`src/rtl/uart_rx_pkg.sv`:
```
// Shared types and constants for the fabric-side UART receiver:
// engine states, register addresses, STATUS bit positions and the divider helper.
package uart_rx_pkg;

    typedef enum logic [2:0] {
        IDLE  = 3'd0,
        START = 3'd1,
        DATA  = 3'd2,
        STOP  = 3'd3,
        BREAK = 3'd4
    } uart_state_t;

    localparam logic [1:0] ADDR_DATA   = 2'd0;
    localparam logic [1:0] ADDR_STATUS = 2'd1;
    localparam logic [1:0] ADDR_CTRL   = 2'd2;

    localparam int STAT_EMPTY = 0;
    localparam int STAT_FULL  = 1;
    localparam int STAT_OVR   = 2;
    localparam int STAT_FERR  = 3;
    localparam int STAT_COUNT = 8;

    // Clocks per 16x oversample tick, rounded to nearest and never below 1.
    function automatic int calc_div(input int clk_hz, input int baud);
        int d;
        d = (clk_hz + baud * 8) / (baud * 16);
        if (d < 1) d = 1;
        return d;
    endfunction

endpackage

```
`src/rtl/uart_rx_avs_if.sv`:
```
// Avalon-MM slave bus of the receiver, as seen from the HPS lightweight bridge.
// Handshake: avs_read/avs_write are single-cycle strobes with no waitrequest;
// avs_readdata is valid exactly one clock after the cycle avs_read was high.
interface uart_rx_avs_if;
    logic [1:0]  avs_address;
    logic        avs_read;
    logic [31:0] avs_readdata;
    logic        avs_write;
    logic [31:0] avs_writedata;

    modport master (
        output avs_address, avs_read, avs_write, avs_writedata,
        input  avs_readdata
    );

    modport slave (
        input  avs_address, avs_read, avs_write, avs_writedata,
        output avs_readdata
    );
endinterface

```
`src/rtl/byte_fifo.sv`:
```
// Circular byte buffer with one extra pointer bit to tell full from empty.
// A push into a full buffer succeeds only when a pop frees a slot in the same cycle.
module byte_fifo #(
    parameter int  DEPTH = 16,
    localparam int AW    = $clog2(DEPTH)
) (
    input  logic        clk,
    input  logic        reset,
    input  logic        push,
    input  logic [7:0]  din,
    input  logic        pop,
    output logic [7:0]  dout,
    output logic        empty,
    output logic        full,
    output logic [AW:0] count
);

    logic [7:0]  mem [DEPTH];
    logic [AW:0] wptr;
    logic [AW:0] rptr;
    logic        do_pop;
    logic        do_push;

    assign count   = wptr - rptr;
    assign empty   = (wptr == rptr);
    assign full    = (wptr[AW] != rptr[AW]) && (wptr[AW-1:0] == rptr[AW-1:0]);
    assign do_pop  = pop & ~empty;
    assign do_push = push & (~full | do_pop);
    assign dout    = mem[rptr[AW-1:0]];

    always_ff @(posedge clk) begin
        if (reset) begin
            wptr <= '0;
            rptr <= '0;
        end else begin
            if (do_push) wptr <= wptr + 1'b1;
            if (do_pop)  rptr <= rptr + 1'b1;
        end
    end

    always_ff @(posedge clk) begin
        if (do_push) mem[wptr[AW-1:0]] <= din;
    end

endmodule

```
`src/rtl/uart_rx_avs.sv`:
```
// 16x-oversampled UART receiver feeding a byte FIFO, drained by the HPS over Avalon-MM.
// Sticky OVR/FERR flags, IEN-gated level interrupt, engine state on fsm_state.
module uart_rx_avs
    import uart_rx_pkg::*;
#(
    parameter int CLK_HZ     = 50_000_000,
    parameter int BAUD       = 115200,
    parameter int FIFO_DEPTH = 16
) (
    input  logic           clk,
    input  logic           reset,
    input  logic           rx,
    uart_rx_avs_if.slave   avs,
    output logic           irq,
    output uart_state_t    fsm_state
);

    localparam int DIV   = calc_div(CLK_HZ, BAUD);
    localparam int DIV_W = (DIV > 1) ? $clog2(DIV) : 1;
    localparam int CW    = $clog2(FIFO_DEPTH) + 1;

    logic rx_m, rx_s, rx_s_d, fall;

    always_ff @(posedge clk) begin
        if (reset) begin
            rx_m   <= 1'b1;
            rx_s   <= 1'b1;
            rx_s_d <= 1'b1;
        end else begin
            rx_m   <= rx;
            rx_s   <= rx_m;
            rx_s_d <= rx_s;
        end
    end

    assign fall = rx_s_d & ~rx_s;

    uart_state_t      state, state_nxt;
    logic [DIV_W-1:0] div_cnt;
    logic [3:0]       tick_cnt;
    logic [2:0]       bit_cnt;
    logic [7:0]       shift_reg;
    logic             tick, mid, restart, shift_en, push, ferr_set;

    assign tick = (div_cnt == DIV_W'(DIV - 1));
    // tick_cnt wraps every 16 ticks, so mid-bit is the same count in every bit.
    assign mid  = tick && (tick_cnt == 4'd7);

    always_ff @(posedge clk) begin
        if (reset || restart) begin
            div_cnt  <= '0;
            tick_cnt <= '0;
            bit_cnt  <= '0;
        end else begin
            div_cnt <= tick ? '0 : div_cnt + 1'b1;
            if (tick)     tick_cnt <= tick_cnt + 1'b1;
            if (shift_en) bit_cnt  <= bit_cnt + 1'b1;
        end
    end

    always_ff @(posedge clk) begin
        if (reset)         shift_reg <= '0;
        else if (shift_en) shift_reg <= {rx_s, shift_reg[7:1]};
    end

    always_ff @(posedge clk) begin
        if (reset) state <= IDLE;
        else       state <= state_nxt;
    end

    always_comb begin
        state_nxt = state;
        restart   = 1'b0;
        shift_en  = 1'b0;
        push      = 1'b0;
        ferr_set  = 1'b0;
        case (state)
            IDLE: begin
                if (fall) begin
                    state_nxt = START;
                    restart   = 1'b1;
                end
            end
            START: begin
                if (mid) state_nxt = rx_s ? IDLE : DATA;
            end
            DATA: begin
                if (mid) begin
                    shift_en = 1'b1;
                    if (bit_cnt == 3'd7) state_nxt = STOP;
                end
            end
            STOP: begin
                if (mid) begin
                    if (rx_s) begin
                        push      = 1'b1;
                        state_nxt = IDLE;
                    end else begin
                        ferr_set  = 1'b1;
                        state_nxt = BREAK;
                    end
                end
            end
            BREAK: begin
                if (rx_s) state_nxt = IDLE;
            end
            default: state_nxt = IDLE;
        endcase
    end

    assign fsm_state = state;

    logic [7:0]    fifo_dout;
    logic          fifo_empty, fifo_full, pop;
    logic [CW-1:0] fifo_count;

    byte_fifo #(.DEPTH(FIFO_DEPTH)) u_fifo (
        .clk   (clk),
        .reset (reset),
        .push  (push),
        .din   (shift_reg),
        .pop   (pop),
        .dout  (fifo_dout),
        .empty (fifo_empty),
        .full  (fifo_full),
        .count (fifo_count)
    );

    logic        rd, wr, ovr, ferr, ien, ovr_set, ovr_clr, ferr_clr;
    logic [31:0] rd_mux, readdata_q;
    logic        unused_wdata;

    assign rd       = avs.avs_read;
    assign wr       = avs.avs_write & ~avs.avs_read;
    assign pop      = rd && (avs.avs_address == ADDR_DATA);
    // A pop in the same cycle frees the slot, so a full-buffer push is then not an overrun.
    assign ovr_set  = push & fifo_full & ~pop;
    assign ovr_clr  = wr && (avs.avs_address == ADDR_STATUS) && avs.avs_writedata[STAT_OVR];
    assign ferr_clr = wr && (avs.avs_address == ADDR_STATUS) && avs.avs_writedata[STAT_FERR];
    assign unused_wdata = ^{avs.avs_writedata[31:4], avs.avs_writedata[1]};

    always_comb begin
        rd_mux = '0;
        case (avs.avs_address)
            ADDR_DATA: begin
                rd_mux[8]   = ~fifo_empty;
                rd_mux[7:0] = fifo_empty ? 8'h00 : fifo_dout;
            end
            ADDR_STATUS: begin
                rd_mux[STAT_EMPTY]         = fifo_empty;
                rd_mux[STAT_FULL]          = fifo_full;
                rd_mux[STAT_OVR]           = ovr;
                rd_mux[STAT_FERR]          = ferr;
                rd_mux[STAT_COUNT +: CW]   = fifo_count;
            end
            ADDR_CTRL: rd_mux[0] = ien;
            default:   rd_mux = '0;
        endcase
    end

    always_ff @(posedge clk) begin
        if (reset) begin
            ovr        <= 1'b0;
            ferr       <= 1'b0;
            ien        <= 1'b0;
            irq        <= 1'b0;
            readdata_q <= '0;
        end else begin
            if (ovr_set)      ovr  <= 1'b1;
            else if (ovr_clr) ovr  <= 1'b0;
            if (ferr_set)      ferr <= 1'b1;
            else if (ferr_clr) ferr <= 1'b0;
            if (wr && (avs.avs_address == ADDR_CTRL)) ien <= avs.avs_writedata[0];
            irq <= ien & (~fifo_empty | ovr | ferr);
            if (rd) readdata_q <= rd_mux;
        end
    end

    assign avs.avs_readdata = readdata_q;

endmodule

```
`src/flat_wrapper.sv`:
```
// flat-port wrapper written by rule: the top's interface ports become plain ports
module uart_rx_avs_flat import uart_rx_pkg::*;
#(
    parameter int CLK_HZ     = 50_000_000,
    parameter int BAUD       = 115200,
    parameter int FIFO_DEPTH = 16
)
  (clk, reset, rx, irq, fsm_state, avs_avs_address, avs_avs_read, avs_avs_write, avs_avs_writedata, avs_avs_readdata);
  uart_rx_avs_if avs_i ();
  input  logic clk;
  input  logic reset;
  input  logic rx;
  output logic irq;
  output uart_state_t fsm_state;
  input wire logic [$bits(avs_i.avs_address)-1:0] avs_avs_address;
  input wire logic [$bits(avs_i.avs_read)-1:0] avs_avs_read;
  input wire logic [$bits(avs_i.avs_write)-1:0] avs_avs_write;
  input wire logic [$bits(avs_i.avs_writedata)-1:0] avs_avs_writedata;
  output wire logic [$bits(avs_i.avs_readdata)-1:0] avs_avs_readdata;
  assign avs_i.avs_address = avs_avs_address;
  assign avs_i.avs_read = avs_avs_read;
  assign avs_i.avs_write = avs_avs_write;
  assign avs_i.avs_writedata = avs_avs_writedata;
  assign avs_avs_readdata = avs_i.avs_readdata;
  uart_rx_avs #(.CLK_HZ(CLK_HZ), .BAUD(BAUD), .FIFO_DEPTH(FIFO_DEPTH)) u_core (.clk(clk), .reset(reset), .rx(rx), .avs(avs_i), .irq(irq), .fsm_state(fsm_state));
endmodule
```
`config.mk`:
```
export PLATFORM = ihp-sg13g2
export DESIGN_NAME = uart_rx_avs_flat
export DESIGN_NICKNAME = d
export VERILOG_FILES = /design/src/rtl/uart_rx_pkg.sv /design/src/rtl/uart_rx_avs_if.sv /design/src/rtl/byte_fifo.sv /design/src/rtl/uart_rx_avs.sv /design/src/flat_wrapper.sv
export SDC_FILE = /design/constraint.sdc
export NUM_CORES = 1
export LEC_CHECK = 0
export BUFFER_PORTS_ARGS = -buffer_cell sg13g2_buf_2
export CORE_MARGIN = 25
export CORE_UTILIZATION = 45
export CTS_BUF_LIST = sg13g2_buf_4 sg13g2_buf_8
export DETAILED_ROUTE_END_ITERATION = 8
export SLEW_MARGIN = 20
export SYNTH_ARGS = -nofsm -noshare
export SYNTH_HDL_FRONTEND = slang
export SYNTH_HIERARCHICAL = 1
export SYNTH_SLANG_ARGS = --single-unit
```
`constraint.sdc`:
```
create_clock -name clk -period 2.2 [get_ports clk]
set_input_delay 0.22 -clock clk [delete_from_list [all_inputs] [get_ports clk]]
set_output_delay 0.22 -clock clk [all_outputs]
set_load 0.02 [all_outputs]
```
# Yosys cells after proc, flatten, opt, wreduce, memory -nomap -nowiden
# Memories as Yosys holds them, arrays and structs flattened. A register that Yosys moved wholly into a read port is not among the register bits.
# Index checks and enable logic that the tools add are counted.
[classes] addsub=6 bitwise_logic=15 reduce_logical=14 eq_ne=18 muxes=33
[ops] operator="2-to-1 mux 3 bit" count=7
[ops] operator="2-to-1 mux 1 bit" count=16
[ops] operator="2-to-1 mux 4 bit" count=4
[ops] operator="adder 5 x 1 -> 5 bit, second input constant" count=3
[ops] operator="case mux 3 bit (5 select lines)" count=1
[ops] operator="inequality test 2 x 1 -> 1 bit, second input constant" count=6
[ops] operator="2-to-1 mux 8 bit" count=1
[ops] operator="AND 1 bit" count=7
[ops] operator="logical AND 1 bit" count=7
[ops] operator="== test 3 x 2 -> 1 bit, second input constant" count=2
[ops] operator="== test 3 bit, second input constant" count=2
[ops] operator="case mux 3 bit (2 select lines)" count=1
[ops] operator="AND reduction 6 bit" count=1
[ops] operator="== test 5 bit" count=1
[ops] operator="== test 5 bit, second input constant" count=1
[ops] operator="inverter 1 bit" count=5
[ops] operator="subtractor 5 bit" count=1
[ops] operator="adder 4 x 1 -> 4 bit, second input constant" count=1
[ops] operator="== test 4 x 3 -> 1 bit, second input constant" count=1
[ops] operator="== test 4 bit" count=1
[ops] operator="nonzero test 2 bit" count=2
[ops] operator="adder 3 x 1 -> 3 bit, second input constant" count=1
[ops] operator="== test 3 x 1 -> 1 bit, second input constant" count=1
[ops] operator="zero test 3 bit" count=1
[ops] operator="other kinds (10)" count=12
[word_totals] input_bits=39 out_inout_bits=36 mem_count=1 regBits=53 ram_bits=128
[mem_list] name="u_core.u_fifo.mem" words=16 word_bits=8 read_ports=1 rd_ports_with_merged_regs=1 write_ports=1 line_no="byte_fifo.sv:18" source="logic [7:0] mem [DEPTH];"

# Longest topological paths before layout
[logic_depth] depth_word=7 depth_mapped=10

# By module
# The synthesis kept the hierarchy.
[by_module_without_submodules] mod="byte_fifo" area_per_inst_um2=12575.6 n_inst=1 cells_per_inst=459
[by_module_without_submodules] mod="uart_rx_avs" area_per_inst_um2=4013.3 n_inst=1 cells_per_inst=239

# Least setup slack after synthesis
# Ideal clock, no wire load.
[synth_path] path_type="register to register" startpoint="reg u_core.div_cnt[2]" endpoint="mem u_core.u_fifo.mem[15][0]" t_arrival_ns=1.448 path_stages_with_launch=9 slack_ns=0.630 n_path_buf=1 required_time_ns=2.078 period_less_slack_ns=1.570 path_cell_list="dfrbpq_1 -> nand2b_2 -> nor4_1 -> and2_1 -> and3_1 -> nand2b_1 -> a21oi_1 -> buf_1 -> mux2_1"
[synth_between] elab_chain_len=7
[synth_rtl] item="start: declaration" line_no="uart_rx_avs.sv:39" source="logic [DIV_W-1:0] div_cnt;"
[synth_rtl] item="start signal: assignment" line_no="uart_rx_avs.sv:55" source="div_cnt <= tick ? '0 : div_cnt + 1'b1;"
[synth_rtl] item="== test 5 bit" line_no="uart_rx_avs.sv:45" source="assign tick = (div_cnt == DIV_W'(DIV - 1));"
[synth_rtl] item="logical AND 1 bit" line_no="uart_rx_avs.sv:47" source="assign mid = tick && (tick_cnt == 4'd7);"
[synth_rtl] item="2-to-1 mux 1 bit" line_no="uart_rx_avs.sv:94" source="if (mid) begin"
[synth_rtl] item="2-to-1 mux 1 bit" line_no="uart_rx_avs.sv:77" source="case (state)"
[synth_rtl] item="named net u_core.push" line_no="uart_rx_avs.sv:43" source="logic tick, mid, restart, shift_en, push, ferr_set;"
[synth_rtl] item="AND 1 bit" line_no="byte_fifo.sv:28" source="assign do_push = push & (~full | do_pop);"
[synth_rtl] item="2-to-1 mux 1 bit" line_no="byte_fifo.sv:42" source="if (do_push) mem[wptr[AW-1:0]] <= din;"
[synth_rtl] item="2-to-1 mux 1 bit (not written as such)" line_no="byte_fifo.sv:42"
[synth_rtl] item="end: declaration" line_no="byte_fifo.sv:18"
# The timed path passes the listed nets, and every way through them passes these cells.

# Final worst setup path
[layout_path] startpoint="reg u_core.state[2], in the netlist u_core/fsm_state[2]" endpoint="mem u_core.u_fifo.mem[4][5]"
[layout_between] elab_chain_len=5
[layout_rtl] item="start: declaration" line_no="uart_rx_avs.sv:38" source="uart_state_t state, state_nxt;"
[layout_rtl] item="start signal: assignment" line_no="uart_rx_avs.sv:68" source="else state <= state_nxt;"
[layout_rtl] item="== test 3 x 2 -> 1 bit" line_no="uart_rx_avs.sv:77"
[layout_rtl] item="2-to-1 mux 1 bit" line_no="uart_rx_avs.sv:77"
[layout_rtl] item="named net u_core.push" line_no="uart_rx_avs.sv:43"
[layout_rtl] item="AND 1 bit" line_no="byte_fifo.sv:28"
[layout_rtl] item="2-to-1 mux 1 bit" line_no="byte_fifo.sv:42"
[layout_rtl] item="2-to-1 mux 1 bit (not written as such)" line_no="byte_fifo.sv:42"
# The timed path passes the listed nets, and every way through them passes these cells.

==> results by group <==
Status
  – Status: complete, but fails checks
  – Violations in the final reports: fanout limit

Routing
  – Antenna-violating nets left: 0
  – Vias per std cell: 5.577
  – First-pass DRT Iterations: 4
  – Routed via count: 5371
  – DR WL/cell: 27.20 µm
  – DR iter-0 viols: 181
  – Final WL: 26190 µm
  – DRC viols: 0

Global route
  – Gr ovfl total: 0
  – First-pass GRT wire length: 41200 µm
  – Largest net degree at the start of global routing: 17
  – Initial antenna violation count: 0
  – Vias in the first global route: 6045
  – Total GRT Usage: 0.06103

Synth
  – Yosys top cell area share: 0.5463
  – Netlist Area Pre-Place: 16590 µm²
  – Syn Area/Cell: 23.77 µm²
  – Syn Inst Count: 698
  – Yosys reg bits: 185
  – Synth top area cells: dfrbpq_1 (55%), mux2_1 (16%), mux4_1 (9.2%)
  – Unique masters post-synth: 38
  – Cell taking the most area after synthesis: dfrbpq_1
  – Sequential area share after synthesis: 0.5463
  – YS warnings: 5

Placement
  – Cell Count Post-Placement: 907
  – GPL Wtd Cong: 0.5097
  – Placed Area: 17830 µm²
  – Post-DP HPWL: 19560 µm
  – Port bufs: 26

Worst setup path
  – Reg2reg start: u_core/fsm_state[2]
  – CP Class: flip-flop to flip-flop
  – CP arrival: 2.04 ns
  – CP startpoint kind: flip-flop
  – Worst Path Max Fanout: 8
  – Worst r2r dst: u_core/u_fifo/mem[4][5]
  – Flop2flop setup slack: 0.34 ns
  – Required time worst endpoint: 2.38 ns
  – Crit end category: flip-flop
  – Cells on worst reg2reg path: 7
  – CP Launch Point: u_core/fsm_state[2]

STA
  – Max Freq: 0.5390 GHz
  – Tightest Pin Transition: 0.4215 ns
  – Setup TNS Final: 0 ns
  – Slew HR: 0.8319
  – Final setup viols: 0
  – Max-fanout violation count: 1
  – Worst clock skew: 0.01071 ns
  – Hold WS: 0.08070 ns
  – Minimum clock period: 1.855 ns
  – Pins Over Slew Limit: 0
  – Crit share post-route: 0.8433
  – RSZ-0062 raised after global routing: no
  – Final count of hold timing violations: 0

Layout
  – Non-Filler Instances: 963
  – Most frequent cells in the layout: dfrbpq_1 (185), tiehi (185), mux2_1 (143), buf_8 (50), buf_1 (48)
  – Area grow syn2layout: 14.69%
  – Sequential Area: 9063 µm²
  – Share of cells above drive strength 1: 0.1111
  – Final Cell Area: 19030 µm²
  – Nets: 997
  – Layout fillers: 1916
  – Footprint of the multi-input gates: 6474 µm²
  – Ant diodes: 0
  – Max reg flops: 128

Power and ir drop
  – Flop pwr share: 0.628
  – Switching part of the total power: 0.1437
  – Clock power share: 0.358
  – Total Power: 7.266 mW
  – Gate power share: 0.014
  – Pwr dens: 381.9 nW/µm²
  – Worst vdd ir: 0.008288 V
  – P_leak: 1179 nW
  – Internal power: 6.220 mW
  – Psw: 1.044 mW

Floorplanning
  – Chip height: 242 µm
  – Tapcells inserted: 0
  – Full die area: 58560 µm²
  – Total core area: 36200 µm²
  – Row count: 50
  – Die X: 242 µm
  – I/O pins: 75
  – Initial Util: 0.4583

Clocking
  – CTS root buf: buf_8
  – Clk slew on worst S/H paths: 0.03 ns
  – Clock sinks: 185
  – Skew-Pair Late Insertion Delay: 0.31 ns
  – CTS buffer count: 49
  – Depth of the CTS H-tree: 5
  – Post-cts hold buffer count: 0
  – CTS tree: done
  – Post-cts gate resize count: 0
  – Post-CTS setup buffers: 0
  – Max clock buf depth: 3

Min path
  – Worst hold start: reset
  – Worst Hold Class: input port to flip-flop
  – Hold Path End: u_core/avs.avs_readdata[0]
  – Hold depth: 2

Job
  – Max Cap Viol: 0
## how the worst max path moves through the flow
stage,endpoint
6_report,u_core/u_fifo/mem[4][5]
5_1_grt,u_core/u_fifo/mem[4][5]
4_1_cts,u_core/u_fifo/mem[4][3]
3_5_place_dp,u_core/u_fifo/mem[4][7]
3_3_place_gp,u_core/u_fifo/mem[4][5]
2_1_floorplan,u_core/u_fifo/mem[15][0]
## per-stage QoR
stage               utilization  worst slack (ns)
finish                   0.5256            0.3447
global route             0.5256            0.1963
CTS                      0.5256            0.3150
detailed placement       0.4926            0.3290
global placement         0.4926            0.3610
floorplan                     -            0.6301
## power by group through the flow
| stage | sequential [mW] | combinational (mW) | clock, mW |
|---|---|---|---|
| global placement | 4.60 | 0.0981 | 0 |
| CTS | 4.56 | 0.0988 | 2.64 |
| floorplan | 4.60 | 0.0835 | 0 |
| detailed placement | 4.60 | 0.0985 | 0 |
| finish | 4.56 | 0.105 | 2.60 |
| global route | 4.56 | 0.121 | 2.78 |
## synthesized netlist by cell type
library cell	count
nor3_2	5
or2_1	8
or3_1	4
and4_1	1
nand2b_1	16
and3_1	1
nor4_2	5
mux2_1	143
dfrbpq_1	185
buf_1	53
a21oi_1	24
xnor2_1	13
nor3_1	6
xor2_1	6
nand2_1	19
nand3_1	13
buf_4	8
a221oi_1	5
buf_8	16
and2_1	11
nor4_1	8
nor2_2	1
tiehi	2
nor2_1	32
nand2b_2	2
inv_1	13
or4_1	2
nand2_2	3
nor2b_1	17
buf_2	4
nand4_1	6
a22oi_1	5
mux4_1	40
o21ai_1	12
buf_16	1
a21o_1	2
nand3b_1	5
tielo	1
## cell type report
| class | instances | share of cell area |
|---|---|---|
| multi-input cells | 415 | 0.3403 |
| flip-flops and latches | 185 | 0.4763 |
| repair buffers | 90 | 0.03910 |
| inverters | 13 | 0.003719 |
| clock buffers | 49 | 0.06075 |
| clock inverters | 7 | 0.002003 |
| tie cells | 204 | 0.07782 |
## layer usage
| layer | vias to the layer above | GRT usage | part of all wire | wire [µm] |
|---|---|---|---|---|
| Metal4 | 0 | 0 | 0.0052 | 136 |
| Metal2 | 2379 | 0.1324 | 0.49 | 12860 |
| Metal5 | - | 0 | 0 | 0 |
| Metal1 | 2970 | - | - | - |
| Metal3 | 22 | 0.1131 | 0.50 | 13190 |
## worst max-delay path: stages (launching register included)
cell	delay, ns
dfrbpq_1	0.21
nand2b_2	0.16
nor4_1	0.25
and2_1	0.23
nand2b_1	0.18
nor4_1	0.17
buf_1	0.30
mux2_1	0.23
## cells by family after synthesis
group,share of synthesized area
flip-flops,0.5463
buffers and inverters,0.06212
AND/OR/NAND/NOR,0.09647
multiplexers,0.2483
other,0.001312
AO/OA/AOI/OAI,0.02886
XOR/XNOR,0.01662
Power figures use the tool's default switching activity.
